===== src/rtl/mult_pkg.sv =====
// Shared types and constants for the shift-and-add multiplier datapath.
package mult_pkg;

  typedef enum logic [1:0] {
    IDLE  = 2'd0,
    SHIFT = 2'd1,
    DONE  = 2'd2
  } mult_opreg_state_t;

  localparam int MULT_WIDTH = 8;

  // Counter must hold the value WIDTH itself, hence WIDTH+1 codes.
  function automatic int mult_cnt_w(input int width);
    return $clog2(width + 1);
  endfunction

endpackage


===== src/rtl/mult_bit_cnt.sv =====
// Loadable down-counter with terminal-count flag; saturates at zero.
module mult_bit_cnt #(
  parameter int W = 4
) (
  input  logic         i_clk,
  input  logic         i_rst,
  input  logic         ld,
  input  logic [W-1:0] ld_val,
  input  logic         dec,
  output logic [W-1:0] cnt,
  output logic         zero
);

  assign zero = (cnt == '0);

  always_ff @(posedge i_clk or posedge i_rst) begin
    if (i_rst) begin
      cnt <= '0;
    end else if (ld) begin
      cnt <= ld_val;
    end else if (dec && !zero) begin
      cnt <= cnt - W'(1);
    end
  end

endmodule


===== src/rtl/mult_operand_shreg.sv =====
// Multiplier-operand shift register with remaining-shift count and done flag.
// Optional MULT_OPERAND_ZERO_SKIP_EN: a zero operand finishes immediately.
//
// state | meaning
// IDLE  | waiting for the first load
// SHIFT | operand loaded, shifting right on each shift_en
// DONE  | all WIDTH shifts taken (or zero skipped), result held
module mult_operand_shreg
  import mult_pkg::*;
#(
  parameter int WIDTH = MULT_WIDTH,
  parameter int CNT_W = mult_cnt_w(WIDTH)
) (
  input  logic             i_clk,
  input  logic             i_rst,
  input  logic             ld_B,
  input  logic             shift_en,
  input  logic             ser_in,
  input  logic [WIDTH-1:0] d_in_1,
  output logic [WIDTH-1:0] out_B,
  output logic             lsb_out,
  output logic [CNT_W-1:0] cnt,
  output logic             busy,
  output logic             done
);

  mult_opreg_state_t state_q, state_d;
  logic [WIDTH-1:0]  shreg_d;
  logic              cnt_ld;
  logic [CNT_W-1:0]  cnt_ld_val;
  logic              cnt_dec;
  logic              cnt_zero;

  always_comb begin
    state_d    = state_q;
    shreg_d    = out_B;
    cnt_ld     = 1'b0;
    cnt_ld_val = CNT_W'(WIDTH);
    cnt_dec    = 1'b0;
    if (ld_B) begin
      cnt_ld  = 1'b1;
      shreg_d = d_in_1;
      state_d = SHIFT;
`ifdef MULT_OPERAND_ZERO_SKIP_EN
      if (d_in_1 == '0) begin
        cnt_ld_val = '0;
        state_d    = DONE;
      end
`endif
    end else if (state_q == SHIFT && shift_en) begin
      shreg_d = {ser_in, out_B[WIDTH-1:1]};
      cnt_dec = 1'b1;
      if (cnt == CNT_W'(1)) begin
        state_d = DONE;
      end
    end
  end

  always_ff @(posedge i_clk or posedge i_rst) begin
    if (i_rst) begin
      state_q <= IDLE;
      out_B   <= '0;
    end else begin
      state_q <= state_d;
      out_B   <= shreg_d;
    end
  end

  mult_bit_cnt #(.W(CNT_W)) u_bit_cnt (
    .i_clk  (i_clk),
    .i_rst  (i_rst),
    .ld     (cnt_ld),
    .ld_val (cnt_ld_val),
    .dec    (cnt_dec),
    .cnt    (cnt),
    .zero   (cnt_zero)
  );

  assign lsb_out = out_B[0];
  assign busy    = (state_q == SHIFT);
  assign done    = (state_q == DONE);

endmodule


===== config.mk =====
export PLATFORM = asap7
export DESIGN_NAME = mult_operand_shreg
export DESIGN_NICKNAME = d
export VERILOG_FILES = /design/src/rtl/mult_pkg.sv /design/src/rtl/mult_bit_cnt.sv /design/src/rtl/mult_operand_shreg.sv
export SDC_FILE = /design/constraint.sdc
export NUM_CORES = 1
export LEC_CHECK = 0
export ABC_CLOCK_PERIOD_IN_PS = 170
export BUFFER_PORTS_ARGS = -buffer_cell BUFx2_ASAP7_75t_R
export CAP_MARGIN = 25
export CORE_UTILIZATION = 45
export CORNER = BC
export DETAILED_ROUTE_END_ITERATION = 12
export PLACE_DENSITY = 0.84
export SKIP_CTS_REPAIR_TIMING = 1
export SLEW_MARGIN = 20
export SYNTH_ARGS = -nofsm -noshare
export SYNTH_HDL_FRONTEND = slang
export SYNTH_HIERARCHICAL = 1
export SYNTH_MINIMUM_KEEP_SIZE = 0
export SYNTH_SLANG_ARGS = --single-unit

===== constraint.sdc =====
# times in ps, capacitances in fF
create_clock -name i_clk -period 170 [get_ports i_clk]
set_clock_uncertainty 20 [all_clocks]
set_input_delay 17 -clock i_clk [delete_from_list [all_inputs] [get_ports i_clk]]
set_output_delay 17 -clock i_clk [all_outputs]
set_load 2 [all_outputs]

Word level (Yosys, flattened, before mapping)
Index checks and enable logic that the tools add are counted.
{ "word_totals": {"reg_bits": 14, "out_inout_bits": 15} }
{ "op_classes": {"add_sub_neg": 1, "eq_ne": 3, "n_mux": 10, "n_reduce_logical": 8} }
{ "op_table": {"columns": ["op", "count"], "rows": [
  ["$mux W8", 2],
  ["$mux W4", 2],
  ["$mux W2", 3],
  ["$reduce_bool A2 Y1", 3],
  ["$eq A4 B1 Y1 const B", 1],
  ["$logic_not A4 Y1", 1],
  ["$sub A4 B1 Y4 const B", 1],
  ["$mux W1", 3],
  ["$eq A2 B1 Y1 const B", 1],
  ["$eq A2 B2 Y1 const B", 1],
  ["$logic_and A1 B1 Y1", 2],
  ["$reduce_and A2 Y1", 1],
  ["$logic_not A1 Y1", 1]
]} }

Depth between registers and ports, before layout
Gate-level depths: netlist of the first run.
{ "depth": {"word_depth": 7, "ltp_mapped": 7, "mapped_depth_nobuf": 6} }

By module
Netlist of the first run, hierarchy kept.
{ "modules_own_cells": {"columns": ["module", "instances", "cells_each", "area_each_um2", "seq_area_each_um2"], "rows": [
  ["mult_operand_shreg", 1, 61, 7.961, 3.791],
  ["mult_bit_cnt", 1, 29, 3.674, 1.516]
]} }

Worst setup path before layout of the first run
Ideal clock, no wire load.
{ "synth_path": {"kind": "input to register", "from": "in ld_B", "to": "reg u_bit_cnt.cnt[1]", "setup_ps": 14.9, "arrival_ps": 154.3, "required_ps": 135.1, "slack_ps": -19.2, "cell_stages": 7, "n_path_buf": 2, "path_cell_list": "BUFx2 BUFx2 INVx1 AND2x2 INVx1 OA31x2 AO32x1"} }
{ "synth_between": {"elab_chain_len": 3, "elab_cells_between_ends": 5, "cone_classes": "mux (3); reduce/logical (2)"} }
{ "synth_lines": {"columns": ["element", "line_no", "rtl"], "rows": [
  ["from (decl)", "mult_operand_shreg.sv:16", "input logic ld_B,"],
  ["$mux W1", "mult_operand_shreg.sv:40", "if (ld_B) begin"],
  ["via cnt_dec", "mult_operand_shreg.sv:31", "logic cnt_dec;"],
  ["$logic_and A1 B1 Y1", "mult_bit_cnt.sv:21", "end else if (dec && !zero) begin"],
  ["$reduce_bool A2 Y1 (no source line)", null, null],
  ["to (signal assigned)", "mult_bit_cnt.sv:20", "cnt <= ld_val;"],
  ["to (signal assigned)", "mult_bit_cnt.sv:22", "cnt <= cnt - W'(1);"],
  ["to (decl)", "mult_bit_cnt.sv:10", "output logic [W-1:0] cnt,"]
]} }
The timed path passes the listed nets, and every way through them passes these cells.
A chain may end at the register's enable or synchronous reset.

Final worst setup path of the first run
{ "layout_path": {"from": "reg state_q[1]", "to": "reg state_q[1]"} }
{ "layout_between": {"elab_chain_len": 4} }
{ "layout_lines": {"columns": ["element", "line_no", "rtl"], "rows": [
  ["from (decl)", "mult_operand_shreg.sv:27", "mult_opreg_state_t state_q, state_d;"],
  ["from (signal assigned)", "mult_operand_shreg.sv:64", "state_q <= state_d;"],
  ["$eq A2 B1 Y1", "mult_operand_shreg.sv:50", "end else if (state_q == SHIFT && shift_en) begin"],
  ["$logic_and A1 B1 Y1", "mult_operand_shreg.sv:50", null],
  ["$reduce_bool A2 Y1 (no source line)", null, null],
  ["$reduce_and A2 Y1 (no source line)", null, null]
]} }
No other way between the ends.

==> results of run 1 <==
## worst min-delay path by stage
stage,start,to,slack [ps]
after floorplan,i_rst,u_bit_cnt/cnt[0]$_DFFE_PP0P_,-8
after global placement,i_rst,u_bit_cnt/cnt[2]$_DFFE_PP0P_,7
after detailed placement,i_rst,u_bit_cnt/cnt[3]$_DFFE_PP0P_,7
after CTS,i_rst,u_bit_cnt/cnt[3]$_DFFE_PP0P_,-34
after global routing,ser_in,out_B[7]$_DFFE_PP0P_,2
final,ser_in,out_B[7]$_DFFE_PP0P_,3
## synthesized netlist by cell type (2+ instances only)
library cell / instances
AO21x1: 2
OR3x1: 9
INVx1: 20
AO32x1: 2
OA211x2: 8
DFFASRHQNx1: 14
BUFx2: 3
NOR2x1: 3
OR3x2: 9
TIEHIx1: 2
AND2x2: 3
AND3x1: 4
INVx2: 2
## registers in the layout, indices dropped and copies added, names as in the netlist
signal / cells
u_bit_cnt/cnt: 4
state_q: 2
out_B: 8
## critical path: cells and delay by family, from the launching register on
family	cells	cell delay, ps
DFF	1	53
and+or+nand+nor	2	72
buffers and inverters	1	8
AOI/OAI and AO/OA	1	10
## logic make-up after synthesis
kind of cell,Yosys count,synth area share [%]
compound gates,17,17.9
flops,14,45.6
simple gates,31,24.9
buf+inv,25,10.4
other cells,3,1.13
## power groups by stage
stage / clock (mW) / combinational (mW) / sequential (mW)
after CTS: 0.0919 / 0.108 / 0.127
final: 0.0914 / 0.120 / 0.127
after floorplan: 0 / 0.0749 / 0.129
after global routing: 0.0963 / 0.125 / 0.128
after detailed placement: 0 / 0.108 / 0.130
after global placement: 0 / 0.106 / 0.130
## routing by layer
layer | track usage, % | wire length (microns)
M2 | 12.0 | 95
M3 | 12.3 | 135
M4 | 1.09 | 16
M5 | 4.86 | 17
M6 | 0 | 0
M7 | 0 | 0
## layout make-up
class | count | area, sq um
clock buffers | 4 | 0.394
fillers | 128 | 6.56
inverters | 22 | 1.04
multi-input cells | 48 | 5.16
flip-flops and latches | 14 | 5.31
well taps | 36 | 1.05
tie cells | 18 | 0.787
repair buffers | 55 | 4.11
==> flow_metrics.py, run 1 <==
metrics = {
    "route": {
        "drc_errors": 0,
        "num_vias": 1099,
        "postRouteAntennaNets": 0,
        "drtIter0Drc": 54,
        "viasPerCell": 5.58,
        "dr.pass1.iters": 2,
        "wl_microns": 264,
        "wl_per_cell_microns": 1.34,
    },
    "logic_synthesis": {
        "synth_top_flop_cell": "DFFASRHQNx1",
        "synthArstFlopShare_pct": 100,
        "synth.top_cell.area_share_pct": 45.6,
        "yosysUniqueCellTypes": 22,
        "synthCells": 90,
        "avgSynthCellArea_sq_um": 0.129,
        "synth_area_leaders": "DFFASRHQNx1, OA211x2, OR3x2",
        "synthesis.area_sq_um": 11.6,
        "synth_area_leader_cell": "DFFASRHQNx1",
        "yosysWarnings": 33,
        "ys_seq_elements": 14,
        "seq_area_frac_synth_pct": 45.6,
    },
    "clocking": {
        "numCtsBuffers": 3,
        "cts.sinks": 14,
        "clkTransAtPathRegs_ps": 20,
        "cts_tree": "built",
        "clk_latency_ps": 32,
        "root_buffer": "BUFx2",
        "clk_path_buf_depth": 2,
        "htreeDepth": 1,
    },
    "critical_path": {
        "r2r-start": "state_q[1]$_DFFE_PP0P_",
        "crit_end": "state_q[1]$_DFFE_PP0P_",
        "worst_path_max_delay_cell": "DFFASRHQNx1",
        "startpoint": "state_q[1]$_DFFE_PP0P_",
        "crit_fanout": 9,
        "r2r-end": "state_q[1]$_DFFE_PP0P_",
        "critPathLaunchType": "register",
        "endpoint_kind": "register",
        "path_cells": "INVx2 -> OR3x2 -> OR5x1 -> AOI21x1",
        "critPathKind": "register to register",
        "cpPeakStageDelay_ps": 53,
        "cp.arrival_ps": 176,
        "cp_data_required_time_ps": 169,
        "reg2reg_slack_ps": -6,
        "reg2regPathDepth": 4,
    },
    "sta": {
        "slew_headroom_pct": 80.0,
        "hold_viol": 0,
        "min_period_ps": 176,
        "finalSetupViolations": 12,
        "fin_setup_tns_ps": -26.5,
        "maxSlewViolCount": 0,
        "fmax_mhz": 5670,
        "whs_ps": 3.43,
        "layout_setup_ws_ps": -6.37,
        "tightest_slew_ps": 63.9,
        "rsz0062_at_grt": "yes",
        "fin_crit_sh_pct": 104,
    },
    "finish": {
        "antennaDiodeCount": 0,
        "layout-drive-gt1-share_pct": 54.7,
        "fin_area_sq_um": 17.8,
        "layout_commonest_cell": "BUFx2",
        "finalNonFillerCells": 197,
        "final_nets": 175,
        "fin_util_pct": 73.1,
        "final_cell_mix": "BUFx2, INVx1, TIEHIx1",
        "syn_to_final_growth_pct": 53.4,
    },
    "global_routing": {
        "grt_max_degree": 24,
        "grt_pass1_vias": 988,
        "grt_pass1_wl_microns": 389,
        "grt-ovfl-total": 0,
        "track_usage_pct": 6.13,
    },
    "place": {
        "post-place-ws_ps": -4.25,
        "hpwl_microns": 192,
        "port_buffers": 27,
        "dp_cells": 170,
        "placed_area_sq_um": 15.7,
        "gp_congestion": 0.461,
    },
    "pwr": {
        "clkPwrFrac_pct": 27.0,
        "combPwrFrac_pct": 35.5,
        "switching_share_pct": 31.9,
        "p_seq_share_pct": 37.5,
        "power_mw": 0.339,
        "p_sw_mw": 0.108,
        "ir_worst_vdd_mv": 7.06,
        "p_leak_nw": 9.25,
        "powerDensity_nw_per_um2": 19000,
        "power.internal_mw": 0.231,
    },
    "worst_hold_path": {
        "hp-class": "input pin to register",
        "holdPathStages": 3,
    },
    "die": {
        "die_w_microns": 7.08,
        "ios": 28,
        "die_h_microns": 7.08,
        "rows": 18,
        "start_util_pct": 47.7,
        "coreArea_sq_um": 24.4,
        "die_area_sq_um": 50.2,
    },
    "run": {
        "maxCapViolCount": 0,
    },
    "status": {
        "violations": "setup timing",
        "status": "finished, violations left",
    },
}
Note: power is estimated with default switching activity, not from simulation.
==> run 2, diff against run 1 <==
Settings changed: CELL_PAD_IN_SITES_DETAIL_PLACEMENT set to 1, CELL_PAD_IN_SITES_GLOBAL_PLACEMENT set to 1, CORE_UTILIZATION 45 to 37, CTS_BUF_LIST set to BUFx2_ASAP7_75t_R, PLACE_DENSITY 0.84 to 0.88.
==> run 2 against run 1 <==
Net effect:
- the run still ends with setup timing unresolved
- sequential power about the same
- core utilization down 13 points
- non-clock buffer count rose by 2
- global-route usage about the same
- critical path type unchanged
==> flow_metrics.py, run 2 (synthesis gave the netlist of run 1 again) <==
metrics = {
    "status": {
        "violations": "setup timing",
        "status": "finished, violations left",
    },
    "clocking": {
        "clk_path_buf_depth": 2,
        "cts.sinks": 14,
        "clk_latency_ps": 30,
        "numCtsBuffers": 3,
        "htreeDepth": 1,
        "cts_tree": "built",
        "root_buffer": "BUFx2",
        "clkTransAtPathRegs_ps": 18,
    },
    "global_routing": {
        "grt_pass1_vias": 1014,
        "grt_pass1_wl_microns": 450,
        "track_usage_pct": 6.15,
        "grt_max_degree": 15,
        "grt-ovfl-total": 0,
    },
    "finish": {
        "reg_top3": "out_B x8, u_bit_cnt/cnt x4, state_q x2",
        "largest_reg_flops": 8,
        "fin_area_sq_um": 18.1,
        "final_cell_mix": "BUFx2, INVx1, TIEHIx1",
        "layout_commonest_cell": "BUFx2",
        "syn_to_final_growth_pct": 55.8,
        "regMostFlops": "out_B",
        "layout-drive-gt1-share_pct": 54.6,
        "antennaDiodeCount": 0,
        "fin_util_pct": 60.3,
        "final_nets": 178,
        "finalNonFillerCells": 203,
    },
    "die": {
        "die_h_microns": 7.61,
        "die_area_sq_um": 57.9,
        "die_w_microns": 7.61,
        "start_util_pct": 38.7,
        "ios": 28,
        "rows": 20,
        "coreArea_sq_um": 30.0,
    },
    "sta": {
        "layout_setup_ws_ps": -4.74,
        "fmax_mhz": 5720,
        "min_period_ps": 175,
        "slew_headroom_pct": 80.2,
        "maxSlewViolCount": 0,
        "finalSetupViolations": 8,
        "fin_crit_sh_pct": 103,
        "hold_viol": 0,
        "whs_ps": 3.66,
        "tightest_slew_ps": 63.4,
        "rsz0062_at_grt": "yes",
    },
    "route": {
        "drc_errors": 0,
        "dr.pass1.iters": 3,
        "wl_per_cell_microns": 1.57,
        "drtIter0Drc": 22,
        "wl_microns": 319,
        "viasPerCell": 5.43,
        "postRouteAntennaNets": 0,
        "num_vias": 1102,
    },
    "worst_hold_path": {
        "holdPathStages": 4,
        "hp-class": "input pin to register",
    },
    "critical_path": {
        "endpoint_kind": "register",
        "critPathLaunchType": "register",
        "reg2regPathDepth": 4,
        "crit_fanout": 5,
        "cp.arrival_ps": 174,
        "cp_data_required_time_ps": 169,
        "critPathKind": "register to register",
    },
    "pwr": {
        "switching_share_pct": 34.5,
        "clkPwrFrac_pct": 20.0,
        "powerDensity_nw_per_um2": 17500,
        "p_leak_nw": 9.53,
        "p_sw_mw": 0.109,
        "ir_worst_vdd_mv": 8.95,
        "combPwrFrac_pct": 40.1,
        "p_seq_share_pct": 39.9,
        "power.internal_mw": 0.208,
    },
    "place": {
        "gp_congestion": 0.480,
        "placed_area_sq_um": 16.0,
        "dp_cells": 175,
        "port_buffers": 27,
        "post-place-ws_ps": -4.96,
        "hpwl_microns": 225,
    },
    "run": {
        "maxCapViolCount": 0,
    },
}
## run 2: cell types whose count changed in the layout (fill, tap and decap cells not counted), sizes merged
cell,before,now
OR3,18,19
BUF,59,60
## run 2: metrics by stage
| stage | setup TNS, ps | power (mW) |
|---|---|---|
| CTS | -43.6 | 0.301 |
| detailed placement | -12.6 | 0.240 |
| floorplan | -6.02 | 0.204 |
| global placement | -3.77 | 0.237 |
| global route | -43.3 | 0.327 |
| finish | -15.4 | 0.317 |
## run 2: routing by layer
layer	global-route usage [%]	wire length (microns)	up-vias
M7	0	0	-
M6	0	0	0
M5	3.57	15	0
M4	1.35	18	20
M3	13.2	172	55
M2	11.9	112	594
M1	-	-	433
## run 2: area by class of cell
type | count | area, sq um
flip-flops and latches | 14 | 5.31
clock buffers | 3 | 0.219
well taps | 40 | 1.17
multi-input cells | 49 | 5.25
tie cells | 18 | 0.787
inverters | 22 | 1.04
repair buffers | 57 | 4.36
fillers | 260 | 11.9
## run 2: final timing paths
kind                                   startpoint                            to  slack (ps)
max                        state_q[1]$_DFFE_PP0P_        state_q[1]$_DFFE_PP0P_          -5
min                                          ld_B        state_q[1]$_DFFE_PP0P_           4
max reg2reg                state_q[1]$_DFFE_PP0P_        state_q[1]$_DFFE_PP0P_          -5
min reg2reg                state_q[1]$_DFFE_PP0P_        state_q[1]$_DFFE_PP0P_          39
max in group asynchronous                   i_rst          out_B[7]$_DFFE_PP0P_         102
min in group asynchronous                   i_rst  u_bit_cnt/cnt[1]$_DFFE_PP0P_          12
## run 2: power by group through the flow
| stage | Sequential (mW) | Clock [mW] | Combinational (mW) |
|---|---|---|---|
| after floorplan | 0.129 | 0 | 0.0749 |
| after global placement | 0.129 | 0 | 0.109 |
| after detailed placement | 0.129 | 0 | 0.110 |
| after CTS | 0.127 | 0.0633 | 0.111 |
| after global routing | 0.127 | 0.0666 | 0.133 |
| final | 0.126 | 0.0633 | 0.127 |
## run 2: worst max-delay path, stage by stage (launching register included)
cell	delay, ps
DFFASRHQNx1	54
INVx2	11
OR3x2	31
OR5x1	37
AOI21x1	10
==> run 3, diff against run 2 <==
Settings changed: CELL_PAD_IN_SITES_DETAIL_PLACEMENT 1 to unset, CELL_PAD_IN_SITES_GLOBAL_PLACEMENT 1 to unset, CORE_UTILIZATION 37 to 45, PLACE_DENSITY 0.88 to 0.84.
==> run 3 against run 2 <==
Net effect:
- the run still ends with setup timing unresolved
- routed wire length fell by 18%
- clock power rose by 7.9%
- count of clock-buffer cells in the layout did not move
- sequential share of layout area rose by 0.65 points
- critical path type unchanged
==> flow_metrics.py, run 3 (synthesis gave the netlist of run 1 again) <==
metrics = {
    "status": {
        "status": "finished, violations left",
        "violations": "setup timing",
    },
    "route": {
        "drtIter0Drc": 53,
        "num_vias": 1115,
        "dr.pass1.iters": 3,
        "postRouteAntennaNets": 0,
        "viasPerCell": 5.66,
        "wl_per_cell_microns": 1.32,
        "wl_microns": 261,
        "drc_errors": 0,
    },
    "finish": {
        "layout.area.seq_sq_um": 5.31,
        "layout_commonest_cell": "BUFx2",
        "antennaDiodeCount": 0,
        "layout-drive-gt1-share_pct": 54.7,
        "largest_reg_flops": 8,
        "reg_top3": "out_B x8, u_bit_cnt/cnt x4, state_q x2",
        "final_nets": 175,
        "fillers": 128,
        "regMostFlops": "out_B",
        "multi_input_area_sq_um": 5.16,
        "final_cell_mix": "BUFx2, INVx1, TIEHIx1",
        "syn_to_final_growth_pct": 52.4,
    },
    "clocking": {
        "clk_path_buf_depth": 2,
        "root_buffer": "BUFx2",
        "numCtsBuffers": 3,
        "clkTransAtPathRegs_ps": 20,
        "htreeDepth": 1,
        "cts.sinks": 14,
        "clk_latency_ps": 31,
        "cts_tree": "built",
    },
    "pwr": {
        "ir_worst_vdd_mv": 6.90,
        "p_leak_nw": 9.13,
        "powerDensity_nw_per_um2": 17800,
    },
    "critical_path": {
        "critPathLaunchType": "register",
        "cp.arrival_ps": 176,
        "endpoint_kind": "register",
        "cp_data_required_time_ps": 170,
        "critPathKind": "register to register",
        "crit_fanout": 9,
    },
    "place": {
        "post-place-ws_ps": -4.25,
        "gp_congestion": 0.461,
        "hpwl_microns": 192,
        "port_buffers": 27,
    },
    "sta": {
        "maxSlewViolCount": 0,
        "fin_setup_tns_ps": -34.4,
        "layout_setup_ws_ps": -6.03,
        "fmax_mhz": 5680,
        "slew_headroom_pct": 80.1,
        "tightest_slew_ps": 63.7,
        "hold_viol": 0,
        "finalSetupViolations": 12,
        "min_period_ps": 176,
        "rsz0062_at_grt": "yes",
        "fin_crit_sh_pct": 104,
    },
    "die": {
        "ios": 28,
        "rows": 18,
        "start_util_pct": 47.7,
        "die_w_microns": 7.08,
        "die_area_sq_um": 50.2,
        "coreArea_sq_um": 24.4,
        "die_h_microns": 7.08,
    },
    "global_routing": {
        "grt_pass1_wl_microns": 388,
        "grt_pass1_vias": 990,
        "grt_max_degree": 24,
        "track_usage_pct": 6.12,
        "grt-ovfl-total": 0,
    },
    "run": {
        "maxCapViolCount": 0,
    },
    "worst_hold_path": {
        "hp-class": "input pin to register",
    },
}
## run 3: cell count changes in the layout (fill, tap and decap cells not counted), sizes merged
cell,previous run,this run
BUF,60,58
INV,22,23
OR3,19,18
## run 3: worst paths after layout
path	slack, ps	from	end	cells past startpoint
worst max-delay path	-6	state_q[1]$_DFFE_PP0P_	state_q[1]$_DFFE_PP0P_	4
worst min-delay path	4	ser_in	out_B[7]$_DFFE_PP0P_	3
worst max register to register	-6	state_q[1]$_DFFE_PP0P_	state_q[1]$_DFFE_PP0P_	4
worst min register to register	38	state_q[1]$_DFFE_PP0P_	state_q[1]$_DFFE_PP0P_	2
max in group asynchronous	103	i_rst	out_B[2]$_DFFE_PP0P_	5
min in group asynchronous	11	i_rst	u_bit_cnt/cnt[3]$_DFFE_PP0P_	6
## run 3: layout make-up
cell class	instances	area share, %
timing repair buffer	55	23.2
clock buffer	3	1.23
multi-input combinational	48	29.1
sequential	14	29.9
inverter	22	5.84
clock inverter	1	0.329
tie	18	4.44
tap	36	5.92
## run 3: critical path, cell delays in order (launching register included)
cell         delay (ps)
DFFASRHQNx1          54
INVx2                 8
OR3x2                32
OR5x1                39
AOI21x1              10
## run 3: layer usage
metal	global-route usage, %	wire length (microns)	share of wire, %	vias up
M1	-	-	-	426
M2	11.9	95	36	593
M3	12.3	131	50	75
M4	1.09	16	6.1	21
M5	4.86	18	6.9	0
M6	0	0	0	0
M7	0	0	0	-
## run 3: report_power, final
part           switching, mW  internal, mW  leakage [nW]
sequential           0.00913         0.118          1.67
combinational         0.0576        0.0628          7.30
clock                 0.0425        0.0258         0.163
total                  0.109         0.207          9.13
## run 3: through the flow
step	utilization [%]	instance area, sq um	power [mW]	hold slack (ps)	cells
3_3_place_gp	64.5	15.7	0.236	7.32	170
4_1_cts	65.7	16.0	0.304	-34.4	174
3_5_place_dp	64.5	15.7	0.238	7.27	170
2_1_floorplan	-	12.5	0.204	-7.74	105
6_report	72.6	17.7	0.316	3.75	197
5_1_grt	72.6	17.7	0.326	2.01	197
